### src/rtl/wash_sequencer.sv
// Wash program sequencer: runs fill/wash/drain/rinse/spin as timed phases after a start edge,
// with pause/resume, a DONE beep state and a BCD countdown of the total remaining seconds.
`timescale 1ns/1ps
module wash_sequencer #(
  parameter int TICK_DIV = 100000000,
  parameter int FILL_S   = 5,
  parameter int WASH_S1  = 20,
  parameter int WASH_S2  = 40,
  parameter int WASH_S3  = 60,
  parameter int DRAIN_S  = 5,
  parameter int RINSE_S  = 10,
  parameter int SPIN_S   = 10
) (
  input  logic        clk,
  input  logic        rst,
  input  logic        start,
  input  logic [1:0]  mode,
  input  logic        p_pos,
  output logic        busy,
  output logic        done,
  output logic        beep,
  output logic        valve_in,
  output logic        valve_out,
  output logic        motor,
  output logic [7:0]  phase_light,
  output logic [11:0] rem_bcd
);

  localparam int PW = (TICK_DIV > 1) ? $clog2(TICK_DIV) : 1;

  // State codes double as the one-hot phase light pattern.
  typedef enum logic [7:0] {
    S_IDLE  = 8'b0000_0001,
    S_DONE  = 8'b0000_0010,
    S_PAUSE = 8'b0000_0100,
    S_SPIN  = 8'b0000_1000,
    S_RINSE = 8'b0001_0000,
    S_DRAIN = 8'b0010_0000,
    S_WASH  = 8'b0100_0000,
    S_FILL  = 8'b1000_0000
  } state_t;

  function automatic logic [11:0] to_bcd(input int v);
    int h, t, u;
    h = v / 100;
    t = (v / 10) % 10;
    u = v % 10;
    return {h[3:0], t[3:0], u[3:0]};
  endfunction

  function automatic logic [11:0] bcd_dec(input logic [11:0] v);
    logic [3:0] h, t, u;
    {h, t, u} = v;
    if (v == 12'h000) return 12'h000;
    if (u != 4'd0) begin
      u = u - 4'd1;
    end else begin
      u = 4'd9;
      if (t != 4'd0) begin
        t = t - 4'd1;
      end else begin
        t = 4'd9;
        h = h - 4'd1;
      end
    end
    return {h, t, u};
  endfunction

  function automatic logic [6:0] phase_secs(input state_t s, input logic [1:0] m);
    logic [6:0] r;
    case (s)
      S_FILL:  r = 7'(FILL_S);
      S_WASH: begin
        case (m)
          2'b10:   r = 7'(WASH_S2);
          2'b11:   r = 7'(WASH_S3);
          default: r = 7'(WASH_S1);
        endcase
      end
      S_DRAIN: r = 7'(DRAIN_S);
      S_RINSE: r = 7'(RINSE_S);
      S_SPIN:  r = 7'(SPIN_S);
      default: r = 7'd0;
    endcase
    return r;
  endfunction

  function automatic state_t next_phase(input state_t s);
    state_t r;
    case (s)
      S_FILL:  r = S_WASH;
      S_WASH:  r = S_DRAIN;
      S_DRAIN: r = S_RINSE;
      S_RINSE: r = S_SPIN;
      default: r = S_DONE;
    endcase
    return r;
  endfunction

  localparam int TOT_COMMON = FILL_S + DRAIN_S + RINSE_S + SPIN_S;
  localparam logic [11:0] TOT_M0 = to_bcd(SPIN_S);
  localparam logic [11:0] TOT_M1 = to_bcd(TOT_COMMON + WASH_S1);
  localparam logic [11:0] TOT_M2 = to_bcd(TOT_COMMON + WASH_S2);
  localparam logic [11:0] TOT_M3 = to_bcd(TOT_COMMON + WASH_S3);

  state_t          r_state;
  state_t          w_next;
  state_t          r_saved;
  logic            r_done_d;
  logic            r_start_d;
  logic [1:0]      r_mode;
  logic [PW-1:0]   r_presc;
  logic [6:0]      r_cnt;
  logic [11:0]     r_rem;

  logic            w_start_edge;
  logic            w_prog;
  logic            w_tick;
  state_t          w_first;
  logic [11:0]     w_total;

  assign w_start_edge = start & ~r_start_d;
  assign w_prog = (r_state == S_FILL) || (r_state == S_WASH) || (r_state == S_DRAIN) ||
                  (r_state == S_RINSE) || (r_state == S_SPIN);
  assign w_tick = w_prog && (r_presc == PW'(TICK_DIV - 1));
  assign w_first = (mode == 2'b00) ? S_SPIN : S_FILL;

  always_comb begin
    case (mode)
      2'b00:   w_total = TOT_M0;
      2'b01:   w_total = TOT_M1;
      2'b10:   w_total = TOT_M2;
      default: w_total = TOT_M3;
    endcase
  end

  always_ff @(posedge clk or posedge rst) begin
    if (rst) begin
      r_state  <= S_IDLE;
      r_done_d <= 1'b0;
    end else begin
      r_state  <= w_next;
      r_done_d <= (r_state == S_DONE);
    end
  end

  always_comb begin
    w_next = r_state;
    case (r_state)
      S_IDLE:  if (w_start_edge) w_next = w_first;
      S_PAUSE: if (p_pos) w_next = r_saved;
      S_DONE:  if (p_pos) w_next = S_IDLE;
      default: begin
        // A pause request wins over a coincident tick.
        if (p_pos)
          w_next = S_PAUSE;
        else if (w_tick && (r_cnt == 7'd1))
          w_next = next_phase(r_state);
      end
    endcase
  end

  always_ff @(posedge clk or posedge rst) begin
    if (rst) begin
      r_start_d <= 1'b0;
      r_mode    <= 2'b00;
      r_saved   <= S_IDLE;
      r_presc   <= '0;
      r_cnt     <= 7'd0;
      r_rem     <= 12'h000;
    end else begin
      r_start_d <= start;
      case (r_state)
        S_IDLE: begin
          if (w_start_edge) begin
            r_mode  <= mode;
            r_presc <= '0;
            r_cnt   <= phase_secs(w_first, mode);
            r_rem   <= w_total;
          end
        end
        S_PAUSE: ;
        S_DONE: if (p_pos) r_rem <= 12'h000;
        default: begin
          if (p_pos) begin
            r_saved <= r_state;
          end else if (w_tick) begin
            r_presc <= '0;
            r_rem   <= bcd_dec(r_rem);
            // Load the following phase on the same edge so phases run back to back.
            if (r_cnt == 7'd1)
              r_cnt <= phase_secs(next_phase(r_state), r_mode);
            else
              r_cnt <= r_cnt - 7'd1;
          end else begin
            r_presc <= r_presc + PW'(1);
          end
        end
      endcase
    end
  end

  always_comb begin
    phase_light = r_state;
    busy        = w_prog || (r_state == S_PAUSE);
    done        = (r_state == S_DONE) && !r_done_d;
    beep        = (r_state == S_DONE);
    valve_in    = (r_state == S_FILL) || (r_state == S_RINSE);
    valve_out   = (r_state == S_DRAIN) || (r_state == S_SPIN);
    motor       = (r_state == S_WASH) || (r_state == S_RINSE) || (r_state == S_SPIN);
  end

  assign rem_bcd = r_rem;

endmodule

### config.mk
export PLATFORM = ihp-sg13g2
export DESIGN_NAME = wash_sequencer
export DESIGN_NICKNAME = d
export VERILOG_FILES = /design/src/rtl/wash_sequencer.sv
export SDC_FILE = /design/constraint.sdc
export NUM_CORES = 1
export LEC_CHECK = 0
export BUFFER_PORTS_ARGS = -buffer_cell sg13g2_buf_2
export CORE_ASPECT_RATIO = 2
export CORE_MARGIN = 24
export CORE_UTILIZATION = 60
export DETAILED_ROUTE_END_ITERATION = 12
export PLACE_DENSITY = 0.88
export SLEW_MARGIN = 20
export SYNTH_ARGS = -nofsm -noshare
export SYNTH_HDL_FRONTEND = slang
export SYNTH_SLANG_ARGS = --single-unit
### constraint.sdc
create_clock -name clk -period 2 [get_ports clk]
set_input_delay 0.1 -clock clk [delete_from_list [all_inputs] [get_ports clk]]
set_output_delay 0.1 -clock clk [all_outputs]
set_load 0.01 [all_outputs]
==> impl_metrics.json, run 1 <==
{
  "gpl.final_weighted_congestion": 0.509,
  "power.share.combinational_pct": 28.8,
  "design.final.nets": 541,
  "portBuffers": 31,
  "final.min_clock_period_ns": 1.77,
  "dr_wl_metal3_um": 5030,
  "path_max_fanout": 8,
  "final_cell_mix": "sg13g2_dfrbpq_1 (66), sg13g2_buf_1 (50), sg13g2_nor2_1 (42)",
  "postRouteAntennaNets": 0,
  "cts-buffers-inserted": 17,
  "worst_hold_path_type": "input pin to register",
  "cp_slowest_stage_delay_ns": 0.30,
  "holdBufCountCts": 1,
  "fin_setup_tns_ns": 0,
  "total_of_endpoints_with_negative_setup_slack_in_the_final_report": 0,
  "syn_inst": 473,
  "die_area_um2": 26000,
  "placementRows": 40,
  "timing.setup.critical_path_class": "register to register",
  "layout.cells.most_common": "sg13g2_dfrbpq_1",
  "place.detailed.hpwl_um": 11600,
  "synth_top_area_share_pct": 43.6,
  "cp_data_required_time_ns": 2.17,
  "post-synth-top-area-cell": "sg13g2_dfrbpq_1",
  "synth_flop_cell": "sg13g2_dfrbpq_1",
  "drive_above_1_share_pct": 10.2,
  "grt_max_degree": 17,
  "h-tree-depth": 4,
  "critical_path.startpoint_type": "register",
  "finalClockSkew_ns": 0.0115,
  "grt_pass1_vias": 3544,
  "die_h_um": 205,
  "cap_violations": 0,
  "drt_wl_total_um": 14700,
  "antenna_cells_inserted": 0,
  "synthesis.area_um2": 7410,
  "power.share.sequential_pct": 42.0,
  "global_route_wire_length_before_repair_um": 23500,
  "synth_nets": 479,
  "power_report.internal_total_mw": 4.11,
  "globalRoute.totalOverflow": 0,
  "wirelength_per_cell_um": 27.0,
  "critical_path.most_common_cell": "sg13g2_buf_1",
  "hold_end": "r_mode[1]$_DFFE_PP0P_",
  "die_outline_width_um": 127,
  "status": "finished, violations left",
  "slew_worst_pin_ns": 0.444,
  "path_cells": "buf_1 > or4_1 > nor2_2 > o21ai_1 > a21oi_2 > a21oi_1 > buf_1 > mux2_1",
  "switching_power_mw": 1.72,
  "cpLargestDelayFamily": "compound AO/OA/AOI/OAI gates",
  "cts_sinks": 66,
  "tap_cells": 0,
  "first_pass_iters": 4,
  "detailedRoute.firstIterationViolations": 396,
  "cts_tree": "built",
  "drc": 0,
  "rr_startpoint": "phase_light[1]$_DFFE_PP0P_",
  "synth_cell_type_count": 33,
  "antenna_found_initial": 0,
  "avgViaCountPerCell": 7.07,
  "clock_latency_at_the_later_pin_of_the_worst_skew_pair_ns": 0.30,
  "cp_num_buf_inv": 2,
  "synthToLayoutAreaGrowth_pct": 14.6,
  "num_vias": 3866,
  "setup.reg_to_reg.worst_slack_ns": 0.23,
  "worst_r2r_path_depth": 8,
  "ioPinCount": 32,
  "period_share_pct": 88.6,
  "stdcell_area_um2": 8500,
  "yosysSeqAreaShare_pct": 43.6,
  "synth-seq-cells": 66,
  "worstPathArrival_ns": 1.94,
  "ys_warn_count": 1,
  "critPathCaptureType": "register",
  "sw_frac_of_total_pct": 29.4,
  "synth.area.top_cells": "sg13g2_dfrbpq_1 (44%), sg13g2_mux2_1 (4.7%), sg13g2_nor2_1 (4.1%), sg13g2_o21ai_1 (3.7%), sg13g2_nand3_1 (3.4%)",
  "grt_util_all_layers_pct": 8.22,
  "cts-resized-gates": 0,
  "clkTransAtPathRegs_ns": 0.03,
  "hold_viol_final": 0,
  "max_clock_freq_mhz": 565,
  "power_per_cell_area_nw_per_um2": 686,
  "grt_setup_unrepaired": "no",
  "placement.cell_area_um2": 7650,
  "hold_path_startpoint": "mode[1]",
  "maxSlewViolCount": 0,
  "layout.filler_cells": 513,
  "clkPwrFrac_pct": 29.1,
  "static-leakage-power_nw": 271,
  "crit_slowest_cell": "sg13g2_o21ai_1",
  "start_util_pct": 62.6,
  "ctsLongestPathBuffers": 2,
  "core_area_um2": 11800,
  "power.total_mw": 5.83,
  "routed-wl-metal4_um": 1450,
  "total_routed_wire_length_on_the_metal2_layer_um": 8270,
  "synth.avg_cell_area_um2": 15.7,
  "postCtsSetupRepairBufs": 0,
  "timing.rr.end": "phase_light[1]$_DFFE_PP0P_",
  "final_cells": 547,
  "placed_cells_incl_taps": 515,
  "worst_ir_drop_vdd_v": 0.00838,
  "fanout_violations": 1,
  "hold-path-cell-count": 2,
  "cts-root-buf": "sg13g2_buf_8",
  "timing.slew.headroom_pct": 82.3,
  "violated_checks": "fanout limit"
}
==> cell families (layout without fill, tap and decap cells) <==
group	Yosys count	count (layout)	synth area share [%]
muxes	19	19	4.65
xor gates and xnor gates	28	28	5.48
buffers and inverters	64	138	7.30
and+or+nand+nor	218	218	27.9
DFF	66	66	43.6
AOI/OAI and AO/OA	78	78	11.1
==> worst register-to-register path, stage delays in order, from the launching register on <==
cell and delay, ns:
sg13g2_dfrbpq_1 0.20, sg13g2_buf_1 0.18, sg13g2_or4_1 0.17, sg13g2_nor2_2 0.07
sg13g2_o21ai_1 0.30, sg13g2_a21oi_2 0.16, sg13g2_a21oi_1 0.11, sg13g2_buf_1 0.25
sg13g2_mux2_1 0.22
==> through the flow <==
| step | worst slack, ns | hold WS (ns) | utilization [%] |
|---|---|---|---|
| finish | 0.229 | 0.0573 | 71.8 |
| global placement | 0.340 | 0.198 | 64.7 |
| CTS | 0.240 | 0.0416 | 71.8 |
| detailed placement | 0.270 | 0.201 | 64.7 |
| global route | 0.120 | 0.0487 | 71.8 |
| floorplan | 0.471 | 0.132 | - |
==> power by group through the flow <==
stage / sequential, mW / clock (mW) / combinational (mW)
3_3_place_gp: 2.44 / 0 / 1.62
3_5_place_dp: 2.46 / 0 / 1.66
6_report: 2.45 / 1.70 / 1.68
5_1_grt: 2.49 / 1.79 / 1.86
4_1_cts: 2.45 / 1.71 / 1.68
2_1_floorplan: 2.39 / 0 / 1.24
==> flip-flops by register name (all words and copies together) (netlist names) <==
register,flops
r_cnt,7
r_mode,2
phase_light,8
r_saved,8
r_start_d,1
r_presc,27
rem_bcd,12
r_done_d,1
==> per-layer routing <==
metal	global-route usage [%]	part of all wire, %	vias to the layer above
Metal5	0	0	-
Metal4	0.731	9.8	0
Metal1	-	-	1863
Metal3	9.50	34	233
Metal2	24.5	56	1770
==> synthesized netlist by cell type, types with 6 or more instances <==
cell type / number
sg13g2_nand2b_1: 8
sg13g2_buf_1: 22
sg13g2_nor4_1: 22
sg13g2_nor3_1: 23
sg13g2_o21ai_1: 30
sg13g2_and2_1: 11
sg13g2_buf_4: 8
sg13g2_mux2_1: 19
sg13g2_dfrbpq_1: 66
sg13g2_inv_1: 24
sg13g2_buf_2: 7
sg13g2_nand4_1: 18
sg13g2_nand3b_1: 6
sg13g2_xor2_1: 12
sg13g2_a21oi_1: 19
sg13g2_xnor2_1: 16
sg13g2_nand2_1: 29
sg13g2_or2_1: 6
sg13g2_a21o_1: 19
sg13g2_nand3_1: 28
sg13g2_nor2_1: 42
==> layout make-up <==
cell class / instances / area [um2] / share of cell area [%]
Timing Repair Buffer: 83 / 670 / 7.88
Clock buffer: 17 / 749 / 8.82
Multi-Input combinational cell: 343 / 3640 / 42.8
Clock inverter: 14 / 76.2 / 0.897
Sequential cell: 66 / 3230 / 38.1
Inverter: 24 / 131 / 1.54
==> worst max-delay path by stage <==
stage	startpoint	endpoint	slack, ns	depth (start not counted)
floorplan	phase_light[6]$_DFFE_PP0P_	phase_light[4]$_DFFE_PP0P_	0.47	9
global placement	phase_light[4]$_DFFE_PP0P_	phase_light[7]$_DFFE_PP0P_	0.34	7
detailed placement	phase_light[4]$_DFFE_PP0P_	r_cnt[6]$_DFFE_PP0P_	0.27	8
CTS	phase_light[3]$_DFFE_PP0P_	r_cnt[6]$_DFFE_PP0P_	0.24	10
global route	phase_light[3]$_DFFE_PP0P_	r_cnt[6]$_DFFE_PP0P_	0.12	10
finish	phase_light[1]$_DFFE_PP0P_	phase_light[1]$_DFFE_PP0P_	0.23	8
(Power assumes the default switching activity.)
==> inputs of run 2 (changes only) <==
--- a/config.mk
+++ b/config.mk
@@ -11,6 +11,7 @@
 export CORE_UTILIZATION = 60
 export DETAILED_ROUTE_END_ITERATION = 12
 export PLACE_DENSITY = 0.88
+export RECOVER_POWER = 50
 export SLEW_MARGIN = 20
 export SYNTH_ARGS = -nofsm -noshare
 export SYNTH_HDL_FRONTEND = slang
==> impl_metrics.json, run 2 (same netlist as run 1, synthesis figures left out) <==
{
  "status": "finished, violations left",
  "violated_checks": "fanout limit",
  "placed_cells_incl_taps": 515,
  "holdBufCountCts": 1,
  "detailedRoute.firstIterationViolations": 347,
  "clock_latency_at_the_later_pin_of_the_worst_skew_pair_ns": 0.30,
  "cap_violations": 0,
  "worstPathArrival_ns": 1.93,
  "core_area_um2": 11800,
  "cp_slowest_stage_delay_ns": 0.24,
  "maxSlewViolCount": 0,
  "power.total_mw": 5.81,
  "critPathCaptureType": "register",
  "cts_sinks": 66,
  "wirelength_per_cell_um": 26.9,
  "layout.cells.most_common": "sg13g2_dfrbpq_1",
  "globalRoute.totalOverflow": 0,
  "period_share_pct": 88.5,
  "worst_ir_drop_vdd_v": 0.00839,
  "placementRows": 40,
  "total_of_endpoints_with_negative_setup_slack_in_the_final_report": 0,
  "fanout_violations": 1,
  "final_cells": 547,
  "max_clock_freq_mhz": 565,
  "finalClockSkew_ns": 0.0120,
  "h-tree-depth": 4,
  "path_max_fanout": 7,
  "final_cell_mix": "sg13g2_dfrbpq_1 (66), sg13g2_buf_1 (63), sg13g2_nor2_1 (42)",
  "ctsLongestPathBuffers": 2,
  "avgViaCountPerCell": 7.11,
  "die_h_um": 205,
  "num_vias": 3891,
  "fin_setup_tns_ns": 0,
  "clkTransAtPathRegs_ns": 0.03,
  "crit_slowest_cell": "sg13g2_dfrbpq_1",
  "fin_util_pct": 71.6,
  "hold_viol_final": 0,
  "synthToLayoutAreaGrowth_pct": 14.3,
  "cp_data_required_time_ns": 2.16,
  "die_outline_width_um": 127,
  "critical_path.most_common_cell": "sg13g2_buf_1",
  "start_util_pct": 62.6,
  "largest-register": "r_presc",
  "cts-root-buf": "sg13g2_buf_8",
  "grt_max_degree": 17,
  "cts_tree": "built",
  "cts-buffers-inserted": 17,
  "critical_path.startpoint_type": "register",
  "drive_above_1_share_pct": 7.86,
  "gpl.final_weighted_congestion": 0.509,
  "drt_wl_total_um": 14700,
  "path_cells": "buf_1 > xnor2_1 > nor4_1 > buf_1 > nor2_1 > a221oi_1 > buf_1 > buf_1 > nand3_1 > a21oi_1",
  "static-leakage-power_nw": 269,
  "slew_worst_pin_ns": 0.428,
  "global_route_wire_length_before_repair_um": 23500,
  "pre_cts_slack_ns": 0.270,
  "drc": 0,
  "worst_hold_path_type": "input pin to register",
  "ioPinCount": 32,
  "final.hold.worst_slack_ns": 0.0584,
  "antenna_found_initial": 0,
  "postRouteAntennaNets": 0,
  "worst_slack_ns": 0.229,
  "portBuffers": 31,
  "power_per_cell_area_nw_per_um2": 686,
  "die_area_um2": 26000,
  "final.min_clock_period_ns": 1.77,
  "grt_util_all_layers_pct": 8.22,
  "tap_cells": 0,
  "stdcell_area_um2": 8470,
  "timing.setup.critical_path_class": "register to register",
  "place.detailed.hpwl_um": 11600,
  "antenna_cells_inserted": 0,
  "grt_setup_unrepaired": "no",
  "cts-resized-gates": 0,
  "largest_register_ff_count": 27,
  "design.final.nets": 541,
  "layout.filler_cells": 525,
  "postCtsSetupRepairBufs": 0,
  "grt_pass1_vias": 3544,
  "placement.cell_area_um2": 7650,
  "timing.slew.headroom_pct": 82.9,
  "first_pass_iters": 4
}
## run 2: where the power goes
group	internal [mW]	switching, mW
Clock	1.22	0.485
Combinational	0.648	1.02
Sequential	2.23	0.216
Total	4.10	1.72
## run 2: path summary, 6_finish.rpt
path / from / to / slack [ns] / depth (start not counted)
worst max register to register: phase_light[3]$_DFFE_PP0P_ / r_cnt[6]$_DFFE_PP0P_ / 0.23 / 10
min in group asynchronous: rst / r_presc[24]$_DFFE_PP0P_ / 0.15 / 2
max in group asynchronous: rst / rem_bcd[7]$_DFFE_PP0P_ / 1.35 / 4
worst min-delay path: mode[1] / r_mode[1]$_DFFE_PP0P_ / 0.06 / 2
worst min register to register: r_mode[0]$_DFFE_PP0P_ / r_mode[0]$_DFFE_PP0P_ / 0.29 / 2
worst max-delay path: phase_light[3]$_DFFE_PP0P_ / r_cnt[6]$_DFFE_PP0P_ / 0.23 / 10
## run 2: worst max-delay path, delay by kind of cell, from the launching register on
family / cells / cell delay [ns]
xor+xnor: 1 / 0.10
simple gates: 3 / 0.32
compound gates: 2 / 0.30
buf+inv: 4 / 0.68
flops: 1 / 0.24
## run 2: cell type report
type                    count  area (um2)  share of cell area (%)
multi-input cells         343        3640                    42.9
flip-flops and latches     66        3230                    38.2
clock buffers              17         749                    8.85
repair buffers             83         646                    7.62
inverters                  24         131                    1.54
clock inverters            14        76.2                   0.900
## run 2: routing by layer
layer   share of wire, %  track usage (%)  wire, um
Metal2                56             24.5      8180
Metal3                34             9.50      5070
Metal4               9.9            0.731      1460
Metal5              0.16                0        24
